File: src/rtl/ahblite_pkg.sv
// Shared AHB-Lite encodings, data-phase select indices and default-slave
// state encoding for the slave response multiplexer.
package ahblite_pkg;

  localparam logic [1:0] HTRANS_IDLE   = 2'b00;
  localparam logic [1:0] HTRANS_BUSY   = 2'b01;
  localparam logic [1:0] HTRANS_NONSEQ = 2'b10;
  localparam logic [1:0] HTRANS_SEQ    = 2'b11;

  localparam logic HRESP_OKAY  = 1'b0;
  localparam logic HRESP_ERROR = 1'b1;

  localparam int NUM_PORTS = 4;

  // Bit positions inside the one-hot data-phase select register
  localparam int SEL_W    = 6;
  localparam int SEL_P0   = 0;
  localparam int SEL_P1   = 1;
  localparam int SEL_P2   = 2;
  localparam int SEL_P3   = 3;
  localparam int SEL_DEF  = 4;
  localparam int SEL_NONE = 5;

  localparam logic [SEL_W-1:0] SEL_P0_OH   = 6'b000001;
  localparam logic [SEL_W-1:0] SEL_P1_OH   = 6'b000010;
  localparam logic [SEL_W-1:0] SEL_P2_OH   = 6'b000100;
  localparam logic [SEL_W-1:0] SEL_P3_OH   = 6'b001000;
  localparam logic [SEL_W-1:0] SEL_DEF_OH  = 6'b010000;
  localparam logic [SEL_W-1:0] SEL_NONE_OH = 6'b100000;

  typedef enum logic [1:0] {
    DS_IDLE = 2'b00,
    DS_ERR1 = 2'b01,
    DS_ERR2 = 2'b10
  } ds_state_e;

  // Next one-hot data-phase select; lowest-numbered claiming port wins
  function automatic logic [SEL_W-1:0] next_sel(input logic [NUM_PORTS-1:0] act,
                                                input logic def_act);
    logic [SEL_W-1:0] sel;
    sel = SEL_NONE_OH;
    if (act[0]) begin
      sel = SEL_P0_OH;
    end else if (act[1]) begin
      sel = SEL_P1_OH;
    end else if (act[2]) begin
      sel = SEL_P2_OH;
    end else if (act[3]) begin
      sel = SEL_P3_OH;
    end else if (def_act) begin
      sel = SEL_DEF_OH;
    end else begin
      sel = SEL_NONE_OH;
    end
    return sel;
  endfunction

endpackage

File: src/rtl/ahblite_default_slave.sv
// Default slave: answers every unclaimed active transfer with the two-cycle
// AHB ERROR response (HREADY low then high, HRESP high in both cycles).
module ahblite_default_slave
  import ahblite_pkg::*;
(
  input  logic HCLK,
  input  logic HRESET,
  input  logic sel_in,
  input  logic HREADY,
  output logic ds_hreadyout,
  output logic ds_hresp
);

  ds_state_e state_r;
  ds_state_e state_next_s;
  logic      hreadyout_r;
  logic      hresp_r;

  // Next-state logic; ERR1 always runs into ERR2 so a cancel cannot shorten it
  always_comb begin
    state_next_s = state_r;
    case (state_r)
      DS_IDLE: begin
        if (HREADY && sel_in) begin
          state_next_s = DS_ERR1;
        end else begin
          state_next_s = DS_IDLE;
        end
      end
      DS_ERR1: state_next_s = DS_ERR2;
      DS_ERR2: begin
        if (HREADY && sel_in) begin
          state_next_s = DS_ERR1;
        end else begin
          state_next_s = DS_IDLE;
        end
      end
      default: state_next_s = DS_IDLE;
    endcase
  end

  // State register with outputs registered from the next state
  always_ff @(posedge HCLK or posedge HRESET) begin
    if (HRESET) begin
      state_r     <= DS_IDLE;
      hreadyout_r <= 1'b1;
      hresp_r     <= HRESP_OKAY;
    end else begin
      state_r     <= state_next_s;
      hreadyout_r <= (state_next_s != DS_ERR1);
      hresp_r     <= (state_next_s != DS_IDLE) ? HRESP_ERROR : HRESP_OKAY;
    end
  end

  assign ds_hreadyout = hreadyout_r;
  assign ds_hresp     = hresp_r;

endmodule

File: src/rtl/ahblite_slave_mux.sv
// AHB-Lite response multiplexer: registers the decoder's slave select in the
// address phase and returns that slave's ready/response/data in the data phase.
module ahblite_slave_mux
  import ahblite_pkg::*;
#(
  parameter logic Port0_en = 1'b0,
  parameter logic Port1_en = 1'b0,
  parameter logic Port2_en = 1'b0,
  parameter logic Port3_en = 1'b0
) (
  input  logic        HCLK,
  input  logic        HRESET,
  input  logic [1:0]  HTRANS,
  input  logic        P0_HSEL,
  input  logic        P1_HSEL,
  input  logic        P2_HSEL,
  input  logic        P3_HSEL,
  input  logic        P0_HREADYOUT,
  input  logic        P1_HREADYOUT,
  input  logic        P2_HREADYOUT,
  input  logic        P3_HREADYOUT,
  input  logic        P0_HRESP,
  input  logic        P1_HRESP,
  input  logic        P2_HRESP,
  input  logic        P3_HRESP,
  input  logic [31:0] P0_HRDATA,
  input  logic [31:0] P1_HRDATA,
  input  logic [31:0] P2_HRDATA,
  input  logic [31:0] P3_HRDATA,
  output logic        HREADY,
  output logic        HRESP,
  output logic [31:0] HRDATA
);

  logic [NUM_PORTS-1:0] act_s;
  logic                 htrans_active_s;
  logic                 def_act_s;
  logic [SEL_W-1:0]     sel_q_r;
  logic                 ds_hreadyout_s;
  logic                 ds_hresp_s;
  logic                 hready_s;
  logic                 hresp_s;
  logic [31:0]          hrdata_s;

  // Absent ports never claim a transfer
  assign act_s = {P3_HSEL & Port3_en, P2_HSEL & Port2_en,
                  P1_HSEL & Port1_en, P0_HSEL & Port0_en};

  // NONSEQ/SEQ are real transfers; IDLE/BUSY need no slave response
  always_comb begin
    htrans_active_s = 1'b0;
    case (HTRANS)
      HTRANS_IDLE, HTRANS_BUSY:  htrans_active_s = 1'b0;
      HTRANS_NONSEQ, HTRANS_SEQ: htrans_active_s = 1'b1;
      default:                   htrans_active_s = 1'b0;
    endcase
  end

  assign def_act_s = ~(|act_s) & htrans_active_s;

  // Data-phase select; held during wait states so the phase is extended
  always_ff @(posedge HCLK or posedge HRESET) begin
    if (HRESET) begin
      sel_q_r <= SEL_NONE_OH;
    end else if (HREADY) begin
      sel_q_r <= next_sel(act_s, def_act_s);
    end else begin
      sel_q_r <= sel_q_r;
    end
  end

  ahblite_default_slave u_default_slave (
    .HCLK         (HCLK),
    .HRESET       (HRESET),
    .sel_in       (def_act_s),
    .HREADY       (HREADY),
    .ds_hreadyout (ds_hreadyout_s),
    .ds_hresp     (ds_hresp_s)
  );

  // Response mux; an unknown or NONE select answers zero-wait OKAY
  always_comb begin
    hready_s = 1'b1;
    hresp_s  = HRESP_OKAY;
    hrdata_s = 32'h0000_0000;
    if (sel_q_r[SEL_P0]) begin
      hready_s = P0_HREADYOUT;
      hresp_s  = P0_HRESP;
      hrdata_s = P0_HRDATA;
    end else if (sel_q_r[SEL_P1]) begin
      hready_s = P1_HREADYOUT;
      hresp_s  = P1_HRESP;
      hrdata_s = P1_HRDATA;
    end else if (sel_q_r[SEL_P2]) begin
      hready_s = P2_HREADYOUT;
      hresp_s  = P2_HRESP;
      hrdata_s = P2_HRDATA;
    end else if (sel_q_r[SEL_P3]) begin
      hready_s = P3_HREADYOUT;
      hresp_s  = P3_HRESP;
      hrdata_s = P3_HRDATA;
    end else if (sel_q_r[SEL_DEF]) begin
      hready_s = ds_hreadyout_s;
      hresp_s  = ds_hresp_s;
      hrdata_s = 32'h0000_0000;
    end else if (sel_q_r[SEL_NONE]) begin
      hready_s = 1'b1;
      hresp_s  = HRESP_OKAY;
      hrdata_s = 32'h0000_0000;
    end else begin
      hready_s = 1'b1;
      hresp_s  = HRESP_OKAY;
      hrdata_s = 32'h0000_0000;
    end
  end

  assign HREADY = hready_s;
  assign HRESP  = hresp_s;
  assign HRDATA = hrdata_s;

endmodule

File: config.mk
export PLATFORM = asap7
export DESIGN_NAME = ahblite_slave_mux
export DESIGN_NICKNAME = d
export VERILOG_FILES = /design/src/rtl/ahblite_pkg.sv /design/src/rtl/ahblite_default_slave.sv /design/src/rtl/ahblite_slave_mux.sv
export SDC_FILE = /design/constraint.sdc
export NUM_CORES = 1
export LEC_CHECK = 0
export ABC_CLOCK_PERIOD_IN_PS = 100
export BUFFER_PORTS_ARGS = -buffer_cell BUFx2_ASAP7_75t_R
export CAP_MARGIN = 20
export CORE_ASPECT_RATIO = 1.75
export CORE_MARGIN = 1
export CORE_UTILIZATION = 15
export CORNER = BC
export CTS_BUF_LIST = BUFx16f_ASAP7_75t_R
export CTS_CLUSTER_DIAMETER = 15
export DETAILED_ROUTE_END_ITERATION = 8
export PLACE_DENSITY = 0.78
export SLEW_MARGIN = 30
export SYNTH_ARGS = -nofsm -noshare
export SYNTH_HDL_FRONTEND = slang
export SYNTH_HIERARCHICAL = 1
export SYNTH_MINIMUM_KEEP_SIZE = 0
export SYNTH_SLANG_ARGS = --single-unit
File: constraint.sdc
# times in ps, capacitances in fF
create_clock -name HCLK -period 100 [get_ports HCLK]
set_input_delay 30 -clock HCLK [delete_from_list [all_inputs] [get_ports HCLK]]
set_output_delay 30 -clock HCLK [all_outputs]
set_load 5 [all_outputs]
==> results of run 1 <==
-- registers in the layout (all words and copies together), names as in the netlist --
signal                        flops
u_default_slave/ds_hresp          1
u_default_slave/ds_hreadyout      1
sel_q_r                           1
u_default_slave/state_r           2
-- Yosys cell counts --
cell type,number,area share
AND3x4_ASAP7_75t_R,1,0.037
INVx1_ASAP7_75t_R,8,0.063
AO21x2_ASAP7_75t_R,1,0.019
TIELOx1_ASAP7_75t_R,1,0.0079
OR2x6_ASAP7_75t_R,1,0.032
DFFASRHQNx1_ASAP7_75t_R,5,0.34
NAND2x2_ASAP7_75t_R,1,0.026
TIEHIx1_ASAP7_75t_R,2,0.016
AND2x2_ASAP7_75t_R,2,0.032
BUFx2_ASAP7_75t_R,32,0.42
-- final timing paths --
check	from	end
max in group asynchronous	HRESET	u_default_slave/ds_hreadyout
worst max register to register	sel_q_r[4]	u_default_slave/ds_hresp
min in group HCLK	HTRANS[1]	sel_q_r[4]
worst min register to register	u_default_slave/state_r[1]	u_default_slave/state_r[1]
worst min-delay path	HRESET	sel_q_r[4]
worst max-delay path	sel_q_r[4]	HRESP
-- worst max-delay path, stage by stage (launching register included) --
cell,delay (ps)
DFFASRHQNx1_ASAP7_75t_R,43
INVx1_ASAP7_75t_R,8
AND2x2_ASAP7_75t_R,15
BUFx6f_ASAP7_75t_R,13
-- metrics by stage --
stage               instances  total power (µW)  setup TNS, ps
finish                    124               504           -129
CTS                       124               504           -135
floorplan                  88               181          -18.0
global route              124               517           -147
detailed placement        119               163          -39.3
global placement          119               162          -36.3
-- report_power, final --
group	switching, µW	leakage (µW)	internal, µW
logic	70.3	0.00197	28.1
registers	4.23	0.000586	71.7
clock network	55.4	0.000995	274
total	130	0.00355	374
-- cell type report --
type	instances	area, µm²
timing repair buffer	6	0.729
fill	162	27.4
tie	37	1.62
multi-input combinational	6	0.802
clock buffer	3	0.962
clock inverter	1	0.0437
tap	58	1.69
sequential	5	1.90
inverter	8	0.365
-- timing repair --
item / 4_1_cts / 5_1_grt
pin swaps: 1 / 1
resized for setup: 8 / 5
cloned: 0 / 0
endpoints found under the setup margin: 4 / 6
setup buffers: 1 / 1
-- cells in the final DEF (no fill, tap or decap) --
cell type	instances
TIELOx1_ASAP7_75t_R	32
INVx1_ASAP7_75t_R	8
DFFASRHQNx1_ASAP7_75t_R	5
TIEHIx1_ASAP7_75t_R	5
BUFx6f_ASAP7_75t_R	4
BUFx16f_ASAP7_75t_R	3
AND2x2_ASAP7_75t_R	2
BUFx2_ASAP7_75t_R	2
OR2x6_ASAP7_75t_R	1
NAND2x2_ASAP7_75t_R	1
AND3x4_ASAP7_75t_R	1
INVx2_ASAP7_75t_R	1
AO21x2_ASAP7_75t_R	1
-- logic make-up (layout without fill, tap and decap cells) --
family / Yosys count / count (layout)
compound gates: 1 / 1
buf+inv: 40 / 18
flops: 5 / 5
other cells: 3 / 37
simple gates: 5 / 5
-- metal layers --
metal	vias to the layer above	wire, µm	GRT usage
M1	107	-	-
M7	-	0	0
M5	0	15	0.0216
M2	122	11	0.0163
M6	0	0	0
M3	46	27	0.0225
M4	17	31	0.0350
==> implementation parameters, run 1 <==
Parameter                              Value

STA
  Endpoints failing hold    0
  Final critical-path setup slack    -36.7 ps
  Maximum achievable frequency    7310 MHz
  Setup repair after global routing missed its margin    yes
  Setup violation total in the final timing report    6
  Worst Hold Slack    1.62 ps
  Normalized max-slew margin    0.920
  Crit share post-route    1.37
  Final critical path time including I/O delays and setup    137 ps
  Transition time of the tightest slew-check pin    25.5 ps
  Clock Skew    0.601 ps
  Final count of pins violating max slew    0

Setup path
  Worst Path Arrival    107 ps
  Worst Reg-to-Reg Cells    4
  Register-to-register setup slack    -22 ps
  Worst Path Max Fanout    2
  Worst Path Required    70 ps
  Kind of capture point of the worst setup path    output pin
  Start-to-end type of the worst setup path    reg -> out
  Critical path launch point type    flop

CTS
  Clock root buffer    BUFx16f_ASAP7_75t_R
  Clock Pin Slew Worst Setup and Hold Paths    5 ps
  Number of levels in the clock H-tree    1
  Number of clock sinks    5
  Clock Latency Late Sink    26 ps
  Clock buffer count from CTS    3
  TritonCTS clock tree    done
  Maximum clock insertion buffer count    2
  Quantity of hold-fixing buffers added after cts    0

Final layout
  Non-Filler Cell Area, Final    8.11 µm²
  Final net count    211
  Area Growth Syn to Fin    47.1%
  Final Util    0.228
  Total inserted antenna cells    0
  Share of cells above drive strength 1    0.242

Die
  Total core area    35.5 µm²
  Horiz. Die Dim    6.58 µm
  Count of boundary I/O pins    178
  DIE HEIGHT    10.0 µm
  Number of placement rows    29
  Initial standard-cell utilization of the core    0.155
  Die footprint    65.9 µm²

Job
  Max capacitance violation total    0

Logic synthesis
  Cell area after synthesis    5.51 µm²
  Compound-cell area share of the yosys netlist    0.0185
  Parity-gate share of the synthesized area counting xor and xnor cells    0
  Warnings from Yosys    33
  Simple-gate portion of the synthesized area    0.127
  Post-synth cell types    10
  Mean cell area of the mapped netlist    0.102 µm²
  Main combinational cell family by area after synthesis    buffers and inverters
  Part of the Yosys area used for sequential elements    0.344
  Syn Inst Count    54
  Number of flip-flops and latches in the synthesized netlist    5
  Adder-cell share of the synthesized area    0

Min path
  Class of the most critical hold timing path    in -> async

GRT
  Gr ovfl total    0
  First-pass GRT wire length    134 µm
  Pin count of the biggest net entering global routing    5
  Total Routing Usage GR    0.0181
  Number of global-route vias before repair    341

Power
  Power Dens Cells    62200 nW/µm²
  Reported leakage power    0.00355 µW
  Worst ir drop on vdd    13600 µV

Detailed routing
  Wire length per cell    0.677 µm
  Remaining routing DRC violations    0
  Detailed Route Iter0 Violations    0
  Post-route ant nets    0
  Routed vias/inst    2.35
  Post-Route WL    84 µm
  Number of detailed-routing iterations run before antenna repair    1
  Vias after detailed routing    292

Place
  Worst setup timing slack at the placement stage    -13.4 ps
  Sum of net half-perimeters after detailed placement    76.9 µm
  Placer Congestion    0.479
  Cell area after placement    6.74 µm²
  Count of port buffers added during placement    4

Status
  Status    finished with violations
  Failing checks    setup timing
(Power assumes the default switching activity.)
==> run 2, diff against run 1 <==
Settings changed: HOLD_SLACK_MARGIN from default to 2.0.
==> implementation parameters, run 2 (synthesis gave the netlist of run 1 again) <==
Parameter                              Value

Status
  Status    finished with violations (unchanged)
  Failing checks    setup timing (unchanged)

Place
  Worst setup timing slack at the placement stage    -13.4 ps (unchanged)
  Placed cells    119 (unchanged)
  Cell area after placement    6.74 µm² (unchanged)
  Placer Congestion    0.479 (unchanged)
  Sum of net half-perimeters after detailed placement    76.9 µm (unchanged)
  Count of port buffers added during placement    4 (unchanged)

Power
  Reported leakage power    0.00360 µW (was 0.00355 µW)
  Worst ir drop on vdd    13600 µV (about the same)
  Sw Share    0.258 (about the same)
  Fraction of power consumed by the clock network    0.653 (was 0.654)
  Power dissipated by switching net loads    130 µW (about the same)
  Internal Pwr Total    375 µW (was 374 µW)
  Proportion of power drawn by flip-flops and latches    0.150 (was 0.151)
  Power Dens Cells    61700 nW/µm² (was 62200 nW/µm²)
  Combinational Power Share    0.197 (was 0.195)

Detailed routing
  Vias after detailed routing    296 (was 292)
  Routed vias/inst    2.37 (was 2.35)
  Wire length per cell    0.672 µm (was 0.677 µm)
  Number of detailed-routing iterations run before antenna repair    1 (unchanged)
  Detailed Route Iter0 Violations    0 (unchanged)
  Routed M4 length    31 µm (unchanged)
  M3 Wirelength    28 µm (was 27 µm)
  Post-Route WL    84 µm (unchanged)
  Post-route M2 wirelength    11 µm (unchanged)
  Remaining routing DRC violations    0 (unchanged)
  Post-route ant nets    0 (unchanged)

Final layout
  Non-Filler Cell Area, Final    8.18 µm² (was 8.11 µm²)
  Total inserted antenna cells    0 (unchanged)
  Area Growth Syn to Fin    48.4% (was 47.1%)
  Share of cells above drive strength 1    0.254 (was 0.242)
  Final net count    212 (was 211)
  Number of flip-flops in the largest register    2 (unchanged)
  Most common cell after layout, fill and taps aside    TIELOx1_ASAP7_75t_R (unchanged)
  Highest-count cells in the layout ignoring fill and taps    32 x TIELOx1_ASAP7_75t_R, 8 x INVx1_ASAP7_75t_R, 5 x DFFASRHQNx1_ASAP7_75t_R, 5 x TIEHIx1_ASAP7_75t_R, 4 x BUFx6f_ASAP7_75t_R (unchanged)
  Final instance count without filler cells    125 (was 124)
  Reg with most FFs    u_default_slave/state_r (unchanged)

CTS
  TritonCTS clock tree    done (unchanged)
  Clock root buffer    BUFx16f_ASAP7_75t_R (unchanged)
  Clock Latency Late Sink    26 ps (about the same)
  Clock buffer count from CTS    3 (unchanged)
  Number of clock sinks    5 (unchanged)
  Number of levels in the clock H-tree    1 (unchanged)
  Clock Pin Slew Worst Setup and Hold Paths    5 ps (about the same)
  Maximum clock insertion buffer count    2 (unchanged)

GRT
  Gr ovfl total    0 (unchanged)
  Total Routing Usage GR    0.0182 (was 0.0181)
  Pin count of the biggest net entering global routing    5 (unchanged)
  Number of global-route vias before repair    347 (was 341)
  First-pass GRT wire length    136 µm (was 134 µm)

Setup path
  Worst Path Arrival    107 ps (about the same)
  Kind of capture point of the worst setup path    output pin (unchanged)
  Worst Path Required    70 ps (about the same)
  Setup crit start    sel_q_r[4] (unchanged)
  Worst Path Max Fanout    2 (unchanged)
  Register-to-register setup slack    -22 ps (about the same)
  Worst Reg-to-Reg Cells    4 (unchanged)
  R2r startpoint    sel_q_r[4] (unchanged)
  Critical path launch point type    flop (unchanged)
  Endpoint of the worst-slack reg-to-reg timing path    u_default_slave/ds_hresp (unchanged)
  Start-to-end type of the worst setup path    reg -> out (unchanged)

Die
  Initial standard-cell utilization of the core    0.155 (unchanged)
  Number of placement rows    29 (unchanged)
  Horiz. Die Dim    6.58 µm (unchanged)
  Total core area    35.5 µm² (unchanged)
  Die footprint    65.9 µm² (unchanged)
  DIE HEIGHT    10.0 µm (unchanged)
  Count of boundary I/O pins    178 (unchanged)

STA
  Final critical path time including I/O delays and setup    137 ps (about the same)
  Final critical-path setup slack    -36.7 ps (about the same)
  Setup violation total in the final timing report    6 (unchanged)
  Final count of pins violating max slew    0 (unchanged)
  Transition time of the tightest slew-check pin    25.5 ps (about the same)
  Setup repair after global routing missed its margin    yes (unchanged)
  Crit share post-route    1.37 (about the same)
  Worst Hold Slack    13.6 ps (was 1.62 ps)
  Endpoints failing hold    0 (unchanged)
  Maximum achievable frequency    7310 MHz (about the same)
  Normalized max-slew margin    0.920 (about the same)
  Total negative slack    -129 ps (about the same)
  Clock Skew    0.598 ps (was 0.601 ps)

Min path
  Class of the most critical hold timing path    in -> async (unchanged)

Job
  Max capacitance violation total    0 (unchanged)
## run 2: cell types whose count changed in the layout (fill, tap and decap cells not counted)
cell	change
BUFx2_ASAP7_75t_R	+1
## run 2: what timing repair did
item / CTS / global route
resized for setup: 8 / 5
setup buffers: 1 / 1
hold buffers: 1 / 0
pin swaps: 1 / 1
endpoints found under the setup margin: 4 / 6
endpoints found under the hold margin: 1 / 0
cloned: 0 / 0
## run 2: cell type report
| cell class | count | area [µm²] |
|---|---|---|
| Timing Repair Buffer | 7 | 0.802 |
| Sequential cell | 5 | 1.90 |
| Fill cell | 165 | 27.3 |
| Clock inverter | 1 | 0.0437 |
| Tie cell | 37 | 1.62 |
| Tap cell | 58 | 1.69 |
| Multi-Input combinational cell | 6 | 0.802 |
| Inverter | 8 | 0.365 |
| Clock buffer | 3 | 0.962 |
## run 2: power by group through the flow
stage          Clock [µW]  Combinational [µW]  Sequential (µW)
5_1_grt               338                 103             76.6
3_5_place_dp            0                86.5             76.7
2_1_floorplan           0                 105             76.0
3_3_place_gp            0                85.8             76.4
4_1_cts               332                96.5             76.1
6_report              330                99.3             75.9
## run 2: per-layer routing
layer,share of wire,global-route usage,vias to the layer above
M7,0,0,-
M4,0.37,0.0350,17
M1,-,-,109
M3,0.33,0.0234,46
M2,0.13,0.0169,124
M5,0.17,0.0203,0
M6,0,0,0
## run 2: how the worst max path moves through the flow
stage                                to  cells past startpoint  slack, ps
4_1_cts                           HRESP                      3        -38
3_3_place_gp                     HREADY                      2        -13
3_5_place_dp                     HREADY                      2        -13
2_1_floorplan  u_default_slave/ds_hresp                      3        -11
5_1_grt                           HRESP                      3        -40
6_report                          HRESP                      3        -37
## run 2: per-stage QoR
| stage | total power, µW | util |
|---|---|---|
| global route | 518 | 0.230 |
| finish | 505 | 0.230 |
| CTS | 505 | 0.228 |
| detailed placement | 163 | 0.190 |
| floorplan | 181 | - |
| global placement | 162 | 0.190 |
## run 2: worst max-delay path, stage by stage (launching register included)
cell and delay [ps]:
DFFASRHQNx1_ASAP7_75t_R 43, INVx1_ASAP7_75t_R 8, AND2x2_ASAP7_75t_R 15, BUFx6f_ASAP7_75t_R 13
